==> src/rtl/ras_ctrl_pkg.sv <==
// Shared types and decode helpers for the fetch-side RAS controller.
// Optional occupancy tracking is enabled with RAS_CTRL_OCC_EN.
package ras_ctrl_pkg;

  localparam int MAX_IDS_DEF = 8;
  localparam int RAS_DEPTH_DEF = 4;

  typedef enum logic [1:0] {
    RUN = 2'd0,
    FULL = 2'd1,
    RECOVER = 2'd2
  } ras_ctrl_state_t;

  localparam logic [6:0] JAL_T = 7'b1101111;
  localparam logic [6:0] JALR_T = 7'b1100111;
  localparam logic [6:0] BRANCH_T = 7'b1100011;

  typedef struct packed {
    logic call;
    logic ret;
    logic swap;
    logic ctl;
  } ras_class_t;

  function automatic logic is_link(input logic [4:0] r);
    return (r == 5'd1) || (r == 5'd5);
  endfunction

endpackage

==> src/rtl/ras_interface.sv <==
// Handshake bundle between the fetch-side controller and the return
// address stack; fetch drives the strobes, the stack returns its top.
interface ras_interface;
  logic        push;
  logic        pop;
  logic [31:0] new_addr;
  logic        branch_fetched;
  logic        branch_retired;
  logic [31:0] addr;

  modport fetch (
    output push, pop, new_addr, branch_fetched, branch_retired,
    input  addr
  );

  modport ras (
    input  push, pop, new_addr, branch_fetched, branch_retired,
    output addr
  );
endinterface

==> src/rtl/ras_call_decode.sv <==
// Combinational classifier of a fetched word into call, return,
// coroutine swap or plain control transfer.
module ras_call_decode
  import ras_ctrl_pkg::*;
(
  input  logic [31:0] instruction,
  output ras_class_t  cls
);

  logic [6:0] op;
  logic [4:0] rd;
  logic [4:0] rs1;
  logic       jal;
  logic       jalr;
  logic       br;
  logic       rd_lk;
  logic       rs_lk;
  logic       unused_bits;

  assign op = instruction[6:0];
  assign rd = instruction[11:7];
  assign rs1 = instruction[19:15];
  assign unused_bits = ^{instruction[31:20], instruction[14:12]};

  assign jal = (op == JAL_T);
  assign jalr = (op == JALR_T);
  assign br = (op == BRANCH_T);
  assign rd_lk = is_link(rd);
  assign rs_lk = is_link(rs1);

  always_comb begin
    cls = '0;
    cls.ctl = jal | jalr | br;
    cls.call = (jal & rd_lk) |
      (jalr & rd_lk & (~rs_lk | (rd == rs1)));
    cls.ret = jalr & ~rd_lk & rs_lk;
    cls.swap = jalr & rd_lk & rs_lk & (rd != rs1);
  end

endmodule

==> src/rtl/ras_ctrl.sv <==
// Fetch-side RAS driver: decodes calls/returns, tracks outstanding snapshots.
// Define RAS_CTRL_OCC_EN to gate predictions on a tracked stack occupancy.
module ras_ctrl
  import ras_ctrl_pkg::*;
#(
  parameter int MAX_IDS = MAX_IDS_DEF,
  parameter int RAS_DEPTH = RAS_DEPTH_DEF
) (
  input  logic        clk,
  input  logic        rst,
  input  logic        gc_fetch_flush,
  input  logic        if_valid,
  output logic        if_ready,
  input  logic [31:0] if_instruction,
  input  logic [31:0] if_pc,
  input  logic        br_retire,
  output logic        pred_valid,
  output logic [31:0] pred_target,
  ras_interface.fetch ras
);

  localparam int CW = $clog2(MAX_IDS + 1);
  localparam logic [1:0] S_RUN = RUN;
  localparam logic [1:0] S_FULL = FULL;
  localparam logic [1:0] S_RECOVER = RECOVER;

  logic [1:0]    state;
  logic [CW-1:0] count;
  logic [CW-1:0] next_count;
  ras_class_t    cls;
  logic          accept;
  logic          fetched;
  logic          retired;
  logic          occ_ok;

  ras_call_decode u_decode (
    .instruction(if_instruction),
    .cls(cls)
  );

  // A retire racing a flush is lost along with the snapshot fifo.
  assign retired = br_retire & (count != '0) & ~gc_fetch_flush;

  always_comb begin
    if_ready = 1'b0;
    case (state)
      S_RUN: if_ready = 1'b1;
      S_FULL: if_ready = ~cls.ctl | retired;
      default: if_ready = 1'b0;
    endcase
    if (gc_fetch_flush) if_ready = 1'b0;
  end

  assign accept = if_valid & if_ready;
  assign fetched = accept & cls.ctl;
  assign next_count = count + CW'(fetched) - CW'(retired);

  always_ff @(posedge clk) begin
    if (rst) begin
      state <= S_RUN;
      count <= '0;
    end else if (gc_fetch_flush) begin
      state <= S_RECOVER;
      count <= '0;
    end else begin
      count <= next_count;
      case (state)
        S_RUN:
          if (next_count == CW'(MAX_IDS)) state <= S_FULL;
        S_FULL:
          if (next_count < CW'(MAX_IDS)) state <= S_RUN;
        default: state <= S_RUN;
      endcase
    end
  end

  assign ras.push = accept & (cls.call | cls.swap);
  assign ras.pop = accept & (cls.ret | cls.swap);
  assign ras.new_addr = accept ? (if_pc + 32'd4) : 32'd0;
  assign ras.branch_fetched = fetched;
  assign ras.branch_retired = retired;

`ifdef RAS_CTRL_OCC_EN
  localparam int OW = $clog2(RAS_DEPTH + 1);
  localparam int PW = (MAX_IDS > 1) ? $clog2(MAX_IDS) : 1;

  logic [OW-1:0] occ;
  logic [OW-1:0] occ_q [MAX_IDS];
  logic [PW-1:0] wr_ptr;
  logic [PW-1:0] rd_ptr;

  function automatic logic [PW-1:0] bump(input logic [PW-1:0] p);
    return (p == PW'(MAX_IDS - 1)) ? '0 : p + 1'b1;
  endfunction

  always_ff @(posedge clk) begin
    if (fetched && !gc_fetch_flush) occ_q[wr_ptr] <= occ;
  end

  always_ff @(posedge clk) begin
    if (rst) begin
      occ <= '0;
      wr_ptr <= '0;
      rd_ptr <= '0;
    end else if (gc_fetch_flush) begin
      // Oldest live snapshot is the state before the mispredicted branch.
      if (count != '0) occ <= occ_q[rd_ptr];
      wr_ptr <= '0;
      rd_ptr <= '0;
    end else begin
      if (fetched) wr_ptr <= bump(wr_ptr);
      if (retired) rd_ptr <= bump(rd_ptr);
      if (ras.push && !ras.pop && occ != OW'(RAS_DEPTH))
        occ <= occ + 1'b1;
      else if (ras.pop && !ras.push && occ != '0)
        occ <= occ - 1'b1;
    end
  end

  assign occ_ok = (occ != '0);
`else
  localparam int unused_depth = RAS_DEPTH;
  assign occ_ok = 1'b1;
`endif

  assign pred_valid = accept & (cls.ret | cls.swap) & occ_ok;
  assign pred_target = ras.addr;

endmodule

==> src/flat_wrapper.sv <==
// flat-port wrapper written by rule: the top's interface ports become plain ports
module ras_ctrl_flat import ras_ctrl_pkg::*;
#(
  parameter int MAX_IDS = MAX_IDS_DEF,
  parameter int RAS_DEPTH = RAS_DEPTH_DEF
)
  (clk, rst, gc_fetch_flush, if_valid, if_ready, if_instruction, if_pc, br_retire, pred_valid, pred_target, ras_push, ras_pop, ras_new_addr, ras_branch_fetched, ras_branch_retired, ras_addr);
  ras_interface ras_i ();
  input  logic clk;
  input  logic rst;
  input  logic gc_fetch_flush;
  input  logic if_valid;
  output logic if_ready;
  input  logic [31:0] if_instruction;
  input  logic [31:0] if_pc;
  input  logic br_retire;
  output logic pred_valid;
  output logic [31:0] pred_target;
  output wire logic [$bits(ras_i.push)-1:0] ras_push;
  output wire logic [$bits(ras_i.pop)-1:0] ras_pop;
  output wire logic [$bits(ras_i.new_addr)-1:0] ras_new_addr;
  output wire logic [$bits(ras_i.branch_fetched)-1:0] ras_branch_fetched;
  output wire logic [$bits(ras_i.branch_retired)-1:0] ras_branch_retired;
  input wire logic [$bits(ras_i.addr)-1:0] ras_addr;
  assign ras_push = ras_i.push;
  assign ras_pop = ras_i.pop;
  assign ras_new_addr = ras_i.new_addr;
  assign ras_branch_fetched = ras_i.branch_fetched;
  assign ras_branch_retired = ras_i.branch_retired;
  assign ras_i.addr = ras_addr;
  ras_ctrl #(.MAX_IDS(MAX_IDS), .RAS_DEPTH(RAS_DEPTH)) u_core (.clk(clk), .rst(rst), .gc_fetch_flush(gc_fetch_flush), .if_valid(if_valid), .if_ready(if_ready), .if_instruction(if_instruction), .if_pc(if_pc), .br_retire(br_retire), .pred_valid(pred_valid), .pred_target(pred_target), .ras(ras_i));
endmodule
==> config.mk <==
export PLATFORM = asap7
export DESIGN_NAME = ras_ctrl_flat
export DESIGN_NICKNAME = d
export VERILOG_FILES = /design/src/rtl/ras_ctrl_pkg.sv /design/src/rtl/ras_interface.sv /design/src/rtl/ras_call_decode.sv /design/src/rtl/ras_ctrl.sv /design/src/flat_wrapper.sv
export SDC_FILE = /design/constraint.sdc
export NUM_CORES = 1
export LEC_CHECK = 0
export BUFFER_PORTS_ARGS = -buffer_cell BUFx2_ASAP7_75t_R
export CORE_AREA = 1.2 1.2 8.9 9.1
export CORNER = BC
export CTS_CLUSTER_SIZE = 14
export DETAILED_ROUTE_END_ITERATION = 7
export DIE_AREA = 0 0 10.1 10.3
export GPL_ROUTABILITY_DRIVEN = 0
export PLACE_DENSITY = 0.81
export SYNTH_ARGS = -nofsm -noshare
export SYNTH_HDL_FRONTEND = slang
export SYNTH_SLANG_ARGS = --single-unit
==> constraint.sdc <==
# times in ps, capacitances in fF
create_clock -name clk -period 330 [get_ports clk]
set_input_delay 33 -clock clk [delete_from_list [all_inputs] [get_ports clk]]
set_output_delay 33 -clock clk [all_outputs]
set_load 2 [all_outputs]
==> asap7_excerpts/config.mk <==
# Some lines of asap7/config.mk
# The design's config.mk overrides what is set with ?=.
export DONT_USE_CELLS          = *x1p*_ASAP7* *xp*_ASAP7*
export DONT_USE_CELLS          += SDF* ICG*
export IO_PLACER_H             ?= M4
export IO_PLACER_V             ?= M5
export PLACE_DENSITY ?= 0.60
export MIN_ROUTING_LAYER       ?= M2
export MIN_CLK_ROUTING_LAYER   ?= M4
export MAX_ROUTING_LAYER       ?= M7
==> asap7_excerpts/tech.lef <==
# Some lines of asap7/lef/asap7_tech_1x_201209.lef
LAYER M1
  TYPE ROUTING ;
  DIRECTION VERTICAL ;
  PITCH 0.036 ;
  WIDTH 0.018 ;
END M1
LAYER M2
  TYPE ROUTING ;
  DIRECTION HORIZONTAL ;
  WIDTH 0.018 ;
  PITCH 0.045 0.036 ;
END M2
LAYER M3
  TYPE ROUTING ;
  DIRECTION VERTICAL ;
  PITCH 0.036 ;
  WIDTH 0.018 ;
END M3
LAYER M4
  TYPE ROUTING ;
  DIRECTION HORIZONTAL ;
  PITCH 0.048 ;
  WIDTH 0.024 ;
END M4
LAYER M5
  TYPE ROUTING ;
  DIRECTION VERTICAL ;
  PITCH 0.048 ;
  WIDTH 0.024 ;
END M5
LAYER M6
  TYPE ROUTING ;
  DIRECTION HORIZONTAL ;
  PITCH 0.064 ;
  WIDTH 0.032 ;
END M6
LAYER M7
  TYPE ROUTING ;
  DIRECTION VERTICAL ;
  PITCH 0.064 ;
  WIDTH 0.032 ;
  TYPE ROUTING ;
  DIRECTION VERTICAL ;
END M7
# Some lines of asap7/lef/asap7sc7p5t_28_R_1x_220121a.lef
SITE asap7sc7p5t
  CLASS CORE ;
  SIZE 0.054 BY 0.270 ;
END asap7sc7p5t
==> asap7_excerpts/setRC.tcl <==
# Some lines of asap7/setRC.tcl
# kohm/um and fF/um, for estimates until the routed wires are extracted.
set_layer_rc -layer M2 -resistance 4.62311E-02 -capacitance 1.84542E-01
set_layer_rc -layer M3 -resistance 3.63251E-02 -capacitance 1.53955E-01
set_layer_rc -layer M4 -resistance 2.03083E-02 -capacitance 1.89434E-01
set_layer_rc -layer M5 -resistance 1.93005E-02 -capacitance 1.71593E-01
set_layer_rc -layer M6 -resistance 1.18619E-02 -capacitance 1.76146E-01
set_layer_rc -layer M7 -resistance 1.25311E-02 -capacitance 1.47030E-01
set_wire_rc -signal -resistance 3.23151E-02 -capacitance 1.73323E-01
set_wire_rc -clock -resistance 5.13971E-02 -capacitance 1.44549E-01
==> asap7_excerpts/cells.lib <==
/* Excerpt of the cell library that the flow read, with its values unchanged. Cells: for some kinds
   of gate, the type with the most instances after synthesis (run 1). It also covers part of the
   worst setup path after synthesis (run 1). Some of that path's arcs have their delay table, in
   full. Further tables are examples, with their first few index points only. Units and nominal
   conditions, the same in each file, are given once. Other cells, attributes and tables are
   omitted. */
/* asap7/lib/NLDM/asap7sc7p5t_INVBUF_RVT_FF_nldm_220122.lib.gz */
library (asap7sc7p5t_INVBUF_RVT_FF_nldm_211120) {
  delay_model : table_lookup;
  capacitive_load_unit (1,ff);
  leakage_power_unit : "1pW";
  time_unit : "1ps";
  voltage_unit : "1V";
  nom_temperature : 0;
  nom_voltage : 0.77;
  operating_conditions (PVT_0P77V_0C) {
    process : 1;
    temperature : 0;
    voltage : 0.77;
  }
  cell (BUFx2_ASAP7_75t_R) {
    area : 0.0729;
    leakage_power () {
      value : 86.9786;
    }
    pin (Y) {
      direction : output;
      function : "A";
    }
    pin (A) {
      direction : input;
      capacitance : 0.577042;
    }
  }
  cell (INVx1_ASAP7_75t_R) {
    area : 0.04374;
    leakage_power () {
      value : 32.6162;
    }
    pin (Y) {
      direction : output;
      function : "!A";
    }
    pin (A) {
      direction : input;
      capacitance : 0.683716;
    }
  }
}
/* asap7/lib/NLDM/asap7sc7p5t_SIMPLE_RVT_FF_nldm_211120.lib.gz */
library (asap7sc7p5t_SIMPLE_RVT_FF_nldm_250407) {
  lu_table_template (delay_template_7x7) {
    variable_1 : input_net_transition;
    variable_2 : total_output_net_capacitance;
  }
  power_lut_template (power_template_7x7) {
    variable_1 : input_transition_time;
    variable_2 : total_output_net_capacitance;
  }
  cell (AND4x1_ASAP7_75t_R) {
    area : 0.10206;
    pin (Y) {
      direction : output;
      function : "(A * B * C * D)";
      timing () {
        related_pin : "D";
        timing_sense : positive_unate;
        timing_type : combinational;
        cell_rise (delay_template_7x7) {
          index_1 ("5, 10, 20, 40, 80, 160, 320");
          index_2 ("0.72, 1.44, 2.88, 5.76, 11.52, 23.04, 46.08");
          values ( \
            "21.5407, 24.4278, 29.2699, 37.665, 53.196, 83.5155, 143.911", \
            "22.1376, 25.022, 29.858, 38.2563, 53.791, 84.1086, 144.489", \
            "23.1777, 26.0617, 30.894, 39.2961, 54.8279, 85.1505, 145.556", \
            "24.6138, 27.5692, 32.4811, 40.9674, 56.5559, 86.8762, 147.269", \
            "26.7493, 29.7651, 34.758, 43.3363, 59.0565, 89.5232, 149.919", \
            "29.9204, 33.1069, 38.3001, 47.0652, 62.9146, 93.4259, 153.977", \
            "34.1975, 37.717, 43.3561, 52.6223, 68.9572, 99.7136, 160.329" \
          );
        }
      }
    }
    pin (A) {
      direction : input;
      capacitance : 0.65759;
    }
    pin (B) {
      direction : input;
      capacitance : 0.613859;
    }
    pin (C) {
      direction : input;
      capacitance : 0.612111;
    }
    pin (D) {
      direction : input;
      capacitance : 0.630056;
    }
  }
  cell (NOR2x1_ASAP7_75t_R) {
    area : 0.08748;
    cell_leakage_power : 45.8729;
    leakage_power () {
      value : 45.8729;
    }
    pin (Y) {
      direction : output;
      function : "(!A * !B)";
    }
    pin (A) {
      direction : input;
      capacitance : 1.08944;
    }
    pin (B) {
      direction : input;
      capacitance : 1.10419;
    }
  }
  cell (OR2x2_ASAP7_75t_R) {
    area : 0.08748;
    pin (Y) {
      direction : output;
      function : "(A) + (B)";
      timing () {
        related_pin : "B";
        timing_sense : positive_unate;
        timing_type : combinational;
        cell_fall (delay_template_7x7) {
          index_1 ("5, 10, 20, 40, 80, 160, 320");
          index_2 ("1.44, 2.88, 5.76, 11.52, 23.04, 46.08, 92.16");
          values ( \
            "16.225, 18.6723, 22.7741, 29.9902, 43.6245, 70.4818, 124.008", \
            "17.7157, 20.1673, 24.2669, 31.485, 45.1278, 71.9987, 125.53", \
            "20.7449, 23.1828, 27.2918, 34.5244, 48.1613, 75.0262, 128.562", \
            "25.3558, 27.8826, 32.067, 39.4018, 53.0628, 79.912, 133.431", \
            "31.7211, 34.3749, 38.662, 46.0449, 59.873, 86.7579, 140.292", \
            "40.5492, 43.4688, 47.965, 55.4839, 69.2089, 96.2105, 149.902", \
            "53.1257, 56.3535, 61.3534, 69.1992, 83.0302, 109.82, 163.451" \
          );
        }
      }
    }
    pin (A) {
      direction : input;
      capacitance : 0.574119;
    }
    pin (B) {
      direction : input;
      capacitance : 0.572042;
    }
  }
  cell (XNOR2x2_ASAP7_75t_R) {
    area : 0.16038;
    cell_leakage_power : 154.365;
    leakage_power () {
      value : 154.365;
    }
    pin (Y) {
      direction : output;
      function : "(A * B) + (!A * !B)";
      internal_power () {
        related_pin : "B";
        rise_power (power_template_7x7) {
          index_1 ("5, 10, 20");
          index_2 ("1.44, 2.88");
          values ( \
            "1.28126, 1.30148", \
            "1.26902, 1.28803", \
            "1.2616, 1.28099" \
          );
        }
      }
    }
    pin (A) {
      direction : input;
      capacitance : 1.08224;
    }
    pin (B) {
      direction : input;
      capacitance : 1.01434;
    }
  }
}
---- Word-level counts from Yosys, hierarchy flattened ----
Cells that the tools add are included.
word-level totals
  output and inout port bits .............. 70
  register bits after elaboration ......... 6
  word-level logic and storage cells ...... 60
  input bits .............................. 101
cells by class
  equal/unequal tests ..................... 15
  reductions and logical operators ........ 7
  $add $sub $neg .......................... 3
  magnitude comparators ................... 1
  bitwise gates (word level) .............. 24
  muxes and demuxes ....................... 7
operators with widths
  kind                     number
  $add A32 B3 Y32 const B  1
  $mux W32                 1
  $eq A7 B7 Y1 const B     3
  $and A1 B1 Y1            13
  $eq A5 B1 Y1 const B     2
  $eq A5 B3 Y1 const B     2
  $or A1 B1 Y1             7
  $mux W2                  3
  $ne A3 B2 Y1 const B     2
  $eq A5 B5 Y1             1
  $ne A5 B5 Y1             1
  $add A4 B1 Y4            1
  $eq A4 B4 Y1 const B     1
  $lt A4 B4 Y1 const B     1
  $ne A2 B1 Y1 const B     2
  $not A1 Y1               4
  $pmux W2 S2              1
  $reduce_and A2 Y1        2
  $reduce_bool A4 Y1       1
  $sub A4 B1 Y4            1
  $eq A2 B1 Y1 const B     1
  $logic_not A2 Y1         1
  $logic_or A1 B1 Y1       2
  $pmux W1 S2              1
  2 further kinds          2

---- Depth between registers and ports, before layout ----
Gate-level depths: netlist (run 1).
  word-level depth ........................ 15
  gate-level depth with buffers ........... 11
  depth with buffers taken out ............ 11

---- By module ----
From an unflattened synthesis (run 1), not the netlist that was laid out.
second synthesis, totals
  cell total of the unflattened synthesis .. 207
  area, all modules ....................... 22.570 µm²
by module, submodules not included
  module           instances  area each (µm²)  sequential area each (µm²)  cells each
  ras_ctrl         1          19.829           1.750                       179
  ras_call_decode  1          2.741            0.000                       28

---- Worst setup path after synthesis (run 1) ----
OpenSTA, ideal clock, no wires.
  path kind ............................... register -> register
  start point ............................. reg u_core.count[3]
  end point ............................... reg u_core.state[0]
  buffers on the path ..................... 0
  data arrival time ....................... 280.7 ps
  setup time .............................. 15.4 ps
  path slack .............................. 33.9 ps
  data required time ...................... 314.6 ps
  period minus slack after synthesis ...... 296.1 ps
  cell stages (with the launch flop) ...... 12
  path through ............................ DFFHQNx1 -> AND4x1 -> OA31x2 -> OR4x1 -> XNOR2x2 -> OR2x2 -> FAx1 -> XNOR2x2 -> XNOR2x2 -> OR2x2 -> OAI21x1 -> AND4x1
between the ends
  cells in the longest elaborated chain, start to end .. 13
  elaborated cells on any way between the ends .. 15
  those cells by class .................... add/sub (2); order compare (1); eq/ne (3); mux (2); bitwise (5); reduce/logical (2)
RTL lines
  element                                       RTL line                        RTL
  start, declared                               ras_ctrl.sv:28                  logic [CW-1:0] count;
  start signal, assigned                        ras_ctrl.sv:66                  count <= next_count;
  $reduce_bool A4 Y1                            ras_ctrl.sv:42                  assign retired = br_retire & (count != '0) & ~gc_fetch_flush;
  $and A1 B1 Y1 (2 in series)                   ras_ctrl.sv:42
  $or A1 B1 Y1                                  ras_ctrl.sv:48                  S_FULL: if_ready = ~cls.ctl | retired;
  $pmux W1 S2                                   ras_ctrl.sv:46                  case (state)
  $mux W1                                       ras_ctrl.sv:51                  if (gc_fetch_flush) if_ready = 1'b0;
  $and A1 B1 Y1                                 ras_ctrl.sv:54                  assign accept = if_valid & if_ready;
  $and A1 B1 Y1                                 ras_ctrl.sv:55                  assign fetched = accept & cls.ctl;
  $add A4 B1 Y4                                 ras_ctrl.sv:56                  assign next_count = count + CW'(fetched) - CW'(retired);
  $sub A4 B1 Y4 (*)                             ras_ctrl.sv:56
  $lt A4 B4 Y1 or $eq A4 B4 Y1 (tied branches)  ras_ctrl.sv:71, ras_ctrl.sv:69
  $ne A2 B1 Y1 (no source line)                 --
  $reduce_and A2 Y1 (no source line) (*)        --
  end signal, assigned                          ras_ctrl.sv:60                  state <= S_RUN;
  end signal, assigned                          ras_ctrl.sv:71                  if (next_count < CW'(MAX_IDS)) state <= S_RUN;
  end signal, assigned                          ras_ctrl.sv:72                  default: state <= S_RUN;
  end, declared                                 ras_ctrl.sv:27                  logic [1:0] state;
Mark *: on every way between the ends. The rest lies on a longest branch, timed or not.
A chain may end at the register's enable or synchronous reset.

---- Worst setup path in the final report (run 1) ----
  start point ............................. reg u_core.count[3]
  end point ............................... out ras_pop
between the ends
  cells in the longest elaborated chain, start to end .. 8
RTL lines
  element                      RTL line            RTL
  $reduce_bool A4 Y1           ras_ctrl.sv:42
  $and A1 B1 Y1 (2 in series)  ras_ctrl.sv:42
  $or A1 B1 Y1                 ras_ctrl.sv:48
  $pmux W1 S2                  ras_ctrl.sv:46
  $mux W1                      ras_ctrl.sv:51
  $and A1 B1 Y1                ras_ctrl.sv:54
  $and A1 B1 Y1                ras_ctrl.sv:78      assign ras.pop = accept & (cls.ret | cls.swap);
  end, declared                flat_wrapper.sv:20  output wire logic [$bits(ras_i.pop)-1:0] ras_pop;
No other way between the ends.

---- The excerpt's cells in the synthesized netlist (run 1) ----
cells by type
  cell              number  total area (µm²)
  BUFx2             33      2.406
  NOR2x1            31      2.712
  XNOR2x2           29      4.651
  INVx1             21      0.919
  AND4x1            14      1.429
  OR2x2             3       0.262
  other types (25)  75      9.652
  total             206     22.030

---- Worst setup path after synthesis (run 1), arc by arc ----
OpenSTA, ideal clock, no wires.
start of the path
  path kind ............................... register -> register
  launch clock arrival .................... 0.0 ps
arcs
  cell      arc        edges         slew at the input (ps)  load (fF)  arc delay (ps)  arrival at the output (ps)
  DFFHQNx1  CLK -> QN  rise -> rise  0.0                     4.75       46.9            46.9
  AND4x1    A -> Y     rise -> rise  36.3                    1.79       30.0            76.9
  OA31x2    A3 -> Y    rise -> rise  17.3                    1.05       21.0            97.9
  OR4x1     C -> Y     rise -> rise  8.6                     5.34       24.7            122.5
  XNOR2x2   B -> Y     rise -> fall  33.8                    0.57       27.9            150.5
  OR2x2     B -> Y     fall -> fall  6.7                     1.65       17.1            167.6
  FAx1      CI -> CON  fall -> rise  9.0                     1.01       16.2            183.8
  XNOR2x2   B -> Y     rise -> rise  29.0                    1.01       25.3            209.1
  XNOR2x2   B -> Y     rise -> fall  8.1                     1.15       24.8            233.9
  OR2x2     B -> Y     fall -> fall  8.0                     1.22       16.8            250.7
  OAI21x1   A1 -> Y    fall -> rise  7.8                     0.63       8.2             258.9
  AND4x1    D -> Y     rise -> rise  10.2                    0.62       21.8            280.7
end of the path
  data arrival time ....................... 280.7 ps
  data required time ...................... 314.6 ps
  path slack .............................. 33.9 ps

==> results.txt, run 1 <==
CP required - 297 ps
Final min period - 308.6 ps
M3 wire length - 200 um
most frequent cells in the layout - BUFx2 (94), NOR2x1 (31), XNOR2x2 (29)
vias in the first global route - 1,848
residual DRC count - 0
min-delay worst type - in -> reg
worst-path cell chain - AND4x1, OA31x2, OA211x2, OR2x2, NOR3x1, OA211x2, BUFx2
WP buf/inv - 1
slowest library cell on the worst path - DFFHQNx1
Max Cap Violations - 0
top fanout value on the critical path - 20
Startpoint Class - flip-flop
Pleak - 18.54 nW
final hold vios - 0
Post-CTS Hold Buffers - 0
Worst setup EP type - output pin
Synth Net Count - 308
CTS tree - built
largest net degree at the start of global routing - 21
RSZ-0062 raised after global routing - false
clk slew on worst S/H paths - 9 ps
drt total wl - 506 um
worst-margin pin slew - 85.77 ps
Synth area leader - XNOR2x2
grt total ovfl - 0
clk buf depth - 2
TNS Setup - 0 ps
CP top delay family - simple AND/OR/NAND/NOR gates
postcts setup bufs - 0
yosys warns - 1
slowest stage delay, CP - 51 ps
CTS Root Cell - BUFx2
CP most frequent cell - OA211x2
H-tree depth - 1
FMAX - 3.241 GHz
row cnt - 28
hold path depth - 2
CP startpoint - u_core.count[3]
ANT nets after route - 0
Max Slew Vio Count - 0
drt initial violations - 17
syn_area_per_cell - 0.1069 um2
critical path depth - 7
M4 routed WL - 60 um
first-pass GRT wire length - 801 um
Via Count - 1,906
status - finished, final reports clean
Util after Layout - 48.68%
die height - 10.30 um
reg2reg start - u_core.count[3]
Final #Nets - 370
Cell variety after synth - 31
Ports - 171
Yosys reg bits - 6
Die Wd - 10.10 um
share of the synthesized area in the top cell type - 21.11%
IO Port Bufs - 91
Cells after Synth - 206
top cells by area, synth - XNOR2x2 (21%), NOR2x1 (12%), BUFx2 (11%)
Layout area overhead - 27.20%
DR WL/cell - 1.571 um
# setup viols final - 0
ANT cells - 0
PwrDens - 4014 mW/mm2
most common cell after layout, fill and taps aside - BUFx2
hpwl dp - 456.6 um
area of the core - 57.56 um2
Tcrit/Tclk final - 93.50%
Mapped Area - 22.03 um2
VDD IR max - 1.044 mV
Seq/Total Area, Yosys - 7.942%
DRT Pass-1 Iters - 3
ratio of cells with drive above 1 in the final layout - 60.53%
CP Class - reg -> out
Max-slew headroom - 73.20%
R2R cell count - 11
Clock Skews - 0.8442 ps
die area - 104.0 um2
via/cell ratio - 5.919
TritonCTS Buffers - 3
Critical Path AT - 276 ps
Sink Count - 6
HP Start - rst
Total GRT Usage - 5.745%
CTS resizes - 0
M2 wire length - 189 um
initial core utilization - 38.27%
Clk Latency, worst-skew pair - 26 ps
worst register-to-register path, stage by stage (launching register included):
cell and delay [ps]:
DFFHQNx1 51, AND4x1 32, OA31x2 22, OR4x1 16
XNOR2x2 26, OR2x2 17, FAx1 17, XNOR2x2 26
XNOR2x2 25, OR2x2 17, OAI21x1 9, AND4x1 22
synth_stat cells:
library cell,instances
OR5x1,1
OA21x2,2
NOR3x1,1
XNOR2x2,29
AOI21x1,1
AND3x1,8
AND4x2,2
OA211x2,2
DFFHQNx1,6
BUFx3,4
BUFx2,33
AND5x2,2
AND2x2,16
AND4x1,14
AND3x2,1
NOR2x2,2
INVx1,21
NAND2x1,2
XNOR2x1,1
AO21x1,1
OAI21x1,2
XOR2x2,4
OR4x1,4
NAND3x1,1
AOI211x1,1
OR3x1,4
AND5x1,5
FAx1,1
OR2x2,3
NOR2x1,31
OA31x2,1
stage by stage:
| step | instances | hold WS [ps] | total power, mW | worst slack (ps) | area (um2) |
|---|---|---|---|---|---|
| 2_1_floorplan | 206 | 28.21 | 0.07421 | 33.91 | 22.03 |
| 3_3_place_gp | 319 | 37.48 | 0.09185 | 39.00 | 27.80 |
| 3_5_place_dp | 319 | 37.59 | 0.09235 | 37.75 | 27.80 |
| 4_1_cts | 322 | 13.78 | 0.1135 | 17.96 | 28.02 |
| 5_1_grt | 322 | 13.10 | 0.1174 | 11.38 | 28.02 |
| 6_report | 322 | 14.23 | 0.1125 | 21.45 | 28.02 |
flip-flops by register name (all words and copies together), names as in the netlist:
signal        count
u_core.count      4
u_core.state      2
final timing paths:
path	slack (ps)	endpoint
max	21	ras_pop
min	14	u_core.state[1]
max reg2reg	42	u_core.state[0]
min reg2reg	38	u_core.state[0]
where the power goes:
group          total [mW]  internal, mW  switching, mW
Clock              0.0212        0.0120        0.00914
Combinational      0.0633        0.0334         0.0299
Sequential         0.0280        0.0278       0.000174
Total               0.112        0.0733         0.0392
layout make-up:
class                           count  area [um2]
Inverter                           21      0.9185
Fill cell                         322       29.54
Timing Repair Buffer               94       6.896
Multi-Input combinational cell    142       16.61
Sequential cell                     6       1.750
Clock buffer                        3      0.2187
Tap cell                           56       1.633
routing by layer:
layer / share of wire [%] / up-vias / track usage, %
M1: - / 769 / -
M2: 37 / 899 / 12.08
M3: 40 / 126 / 9.988
M4: 12 / 96 / 2.611
M5: 11 / 16 / 3.382
M6: 0.20 / 0 / 0.4453
M7: 0 / - / 0
cell families after synthesis:
family | share of synthesized area, %
simple gates | 43.88
buf+inv | 16.68
xor+xnor | 24.82
compound gates | 5.758
flops | 7.942
fa+ha+maj | 0.9265
Note: power is estimated with default switching activity, not from simulation.
==> inputs of run 2 (changes only) <==
==> constraint.sdc (replaced) <==
# times in ps, capacitances in fF
create_clock -name clk -period 340 [get_ports clk]
set_input_delay 34 -clock clk [delete_from_list [all_inputs] [get_ports clk]]
set_output_delay 34 -clock clk [all_outputs]
set_load 2 [all_outputs]
==> run 2 against run 1 <==
Effect of this change:
- critical path depth unchanged
- clock skew is 0.14 ps higher
- largest power group unchanged
- combinational power decreased by 3%
- cell count is 0.31% lower
- critical path type unchanged
==> results.txt, run 2 (synthesis gave the netlist of run 1 again) <==
status - finished, final reports clean
# setup viols final - 0 (unchanged)
Tcrit/Tclk final - 88.47%
Final min period - 300.8 ps
die height - 10.30 um (unchanged)
CTS resizes - 0 (unchanged)
drt total wl - 501 um (-0.99%)
Biggest register - u_core.count
Ports - 171 (unchanged)
max reg flops - 4 (unchanged)
most frequent cells in the layout - BUFx2 (94), NOR2x1 (31), XNOR2x2 (29)
Max-slew headroom - 78.56% (+5.4 points)
Sink Count - 6 (unchanged)
dpl cells - 318 (-0.31%)
hold_ws - 15.13 ps (+0.9014 ps)
FMAX - 3.325 GHz
Pleak - 18.54 nW (unchanged)
PwrDens - 3897 mW/mm2 (-2.9%)
min-delay worst type - in -> reg
Tot Pwr - 109.1 uW (-3.0%)
clk buf depth - 2 (unchanged)
M3 wire length - 198 um (-1.0%)
Post-CTS Hold Buffers - 0 (unchanged)
M4 routed WL - 66 um (+10%)
CP Class - reg -> out
row cnt - 28 (unchanged)
area of the core - 57.56 um2 (unchanged)
ratio of cells with drive above 1 in the final layout - 60.38% (-0.15 points)
TritonCTS Buffers - 3 (unchanged)
Clock Skews - 0.9885 ps (+0.1443 ps)
most common cell after layout, fill and taps aside - BUFx2
Worst setup EP type - output pin
worst-margin pin slew - 68.59 ps (-17.17 ps)
via/cell ratio - 5.969 (+0.84%)
Layout area overhead - 27.07%
DRT Pass-1 Iters - 3 (unchanged)
hpwl dp - 445.9 um (-2.3%)
die area - 104.0 um2 (unchanged)
Cell Area, Placed - 27.77 um2 (-0.11%)
final hold vios - 0 (unchanged)
DR WL/cell - 1.561 um (-0.68%)
clk slew on worst S/H paths - 9 ps (about the same)
initial core utilization - 38.27% (unchanged)
ANT nets after route - 0 (unchanged)
first-pass GRT wire length - 776 um (-3.1%)
Worst Setup Slack, final - 39.21 ps (+17.76 ps)
VDD IR max - 1.617 mV (+55%)
Util after Layout - 48.63% (-0.051 points)
ANT cells - 0 (unchanged)
Via Count - 1,916 (+0.52%)
Total GRT Usage - 5.583% (-0.16 points)
RSZ-0062 raised after global routing - false
top fanout value on the critical path - 15 (-25%)
H-tree depth - 1 (unchanged)
Clk Latency, worst-skew pair - 26 ps (about the same)
Die Wd - 10.10 um (unchanged)
Max Cap Violations - 0 (unchanged)
fin area - 27.99 um2 (-0.10%)
Final #Nets - 369 (-0.27%)
CTS tree - built
fin cells - 321 (-0.31%)
Startpoint Class - flip-flop
TNS Setup - 0 ps (unchanged)
CP required - 306 ps (+9 ps)
Post-Place Worst Slack - 47.08 ps (+9.334 ps)
vias in the first global route - 1,798 (-2.7%)
postcts setup bufs - 0 (unchanged)
Critical Path AT - 267 ps (-9 ps)
IO Port Bufs - 91 (unchanged)
Top Registers - u_core.count: 4 flops, u_core.state: 2 flops
residual DRC count - 0 (unchanged)
largest net degree at the start of global routing - 20 (-4.8%)
M2 wire length - 181 um (-4.2%)
drt initial violations - 55 (+38)
grt total ovfl - 0 (unchanged)
CTS Root Cell - BUFx2
Max Slew Vio Count - 0 (unchanged)
## run 2: worst max-delay path, stage by stage (launching register included)
cell	delay, ps
DFFHQNx1	51
AND4x1	31
OA31x2	22
OA211x2	21
OR2x2	40
NOR3x1	25
OA211x2	34
BUFx2	16
## run 2: worst paths after layout
| path | start | end | slack, ps | cells after the start |
|---|---|---|---|---|
| worst max-delay path | u_core.count[3] | pred_valid | 39 | 7 |
| worst min-delay path | rst | u_core.state[1] | 15 | 2 |
| worst max register to register | u_core.count[3] | u_core.state[0] | 51 | 11 |
| worst min register to register | u_core.state[1] | u_core.state[0] | 38 | 1 |
## run 2: where the power goes
part	internal [mW]	switching, mW	total, mW	leakage, nW
Sequential	0.0270	0.000166	0.0272	0.985
Clock	0.0117	0.00889	0.0206	0.130
Combinational	0.0323	0.0290	0.0613	17.4
## run 2: layout make-up
type	count	area, um2
repair buffers	93	6.867
clock buffers	3	0.2187
inverters	21	0.9185
flip-flops and latches	6	1.750
multi-input cells	142	16.61
well taps	56	1.633
fillers	315	29.57
## run 2: metal layers
layer	vias up	track usage, %	share of wire, %
M1	767	-	-
M2	915	11.60	36
M3	120	9.669	40
M4	98	2.848	13
M5	16	3.185	11
M6	0	0.4453	0.20
M7	-	0	0
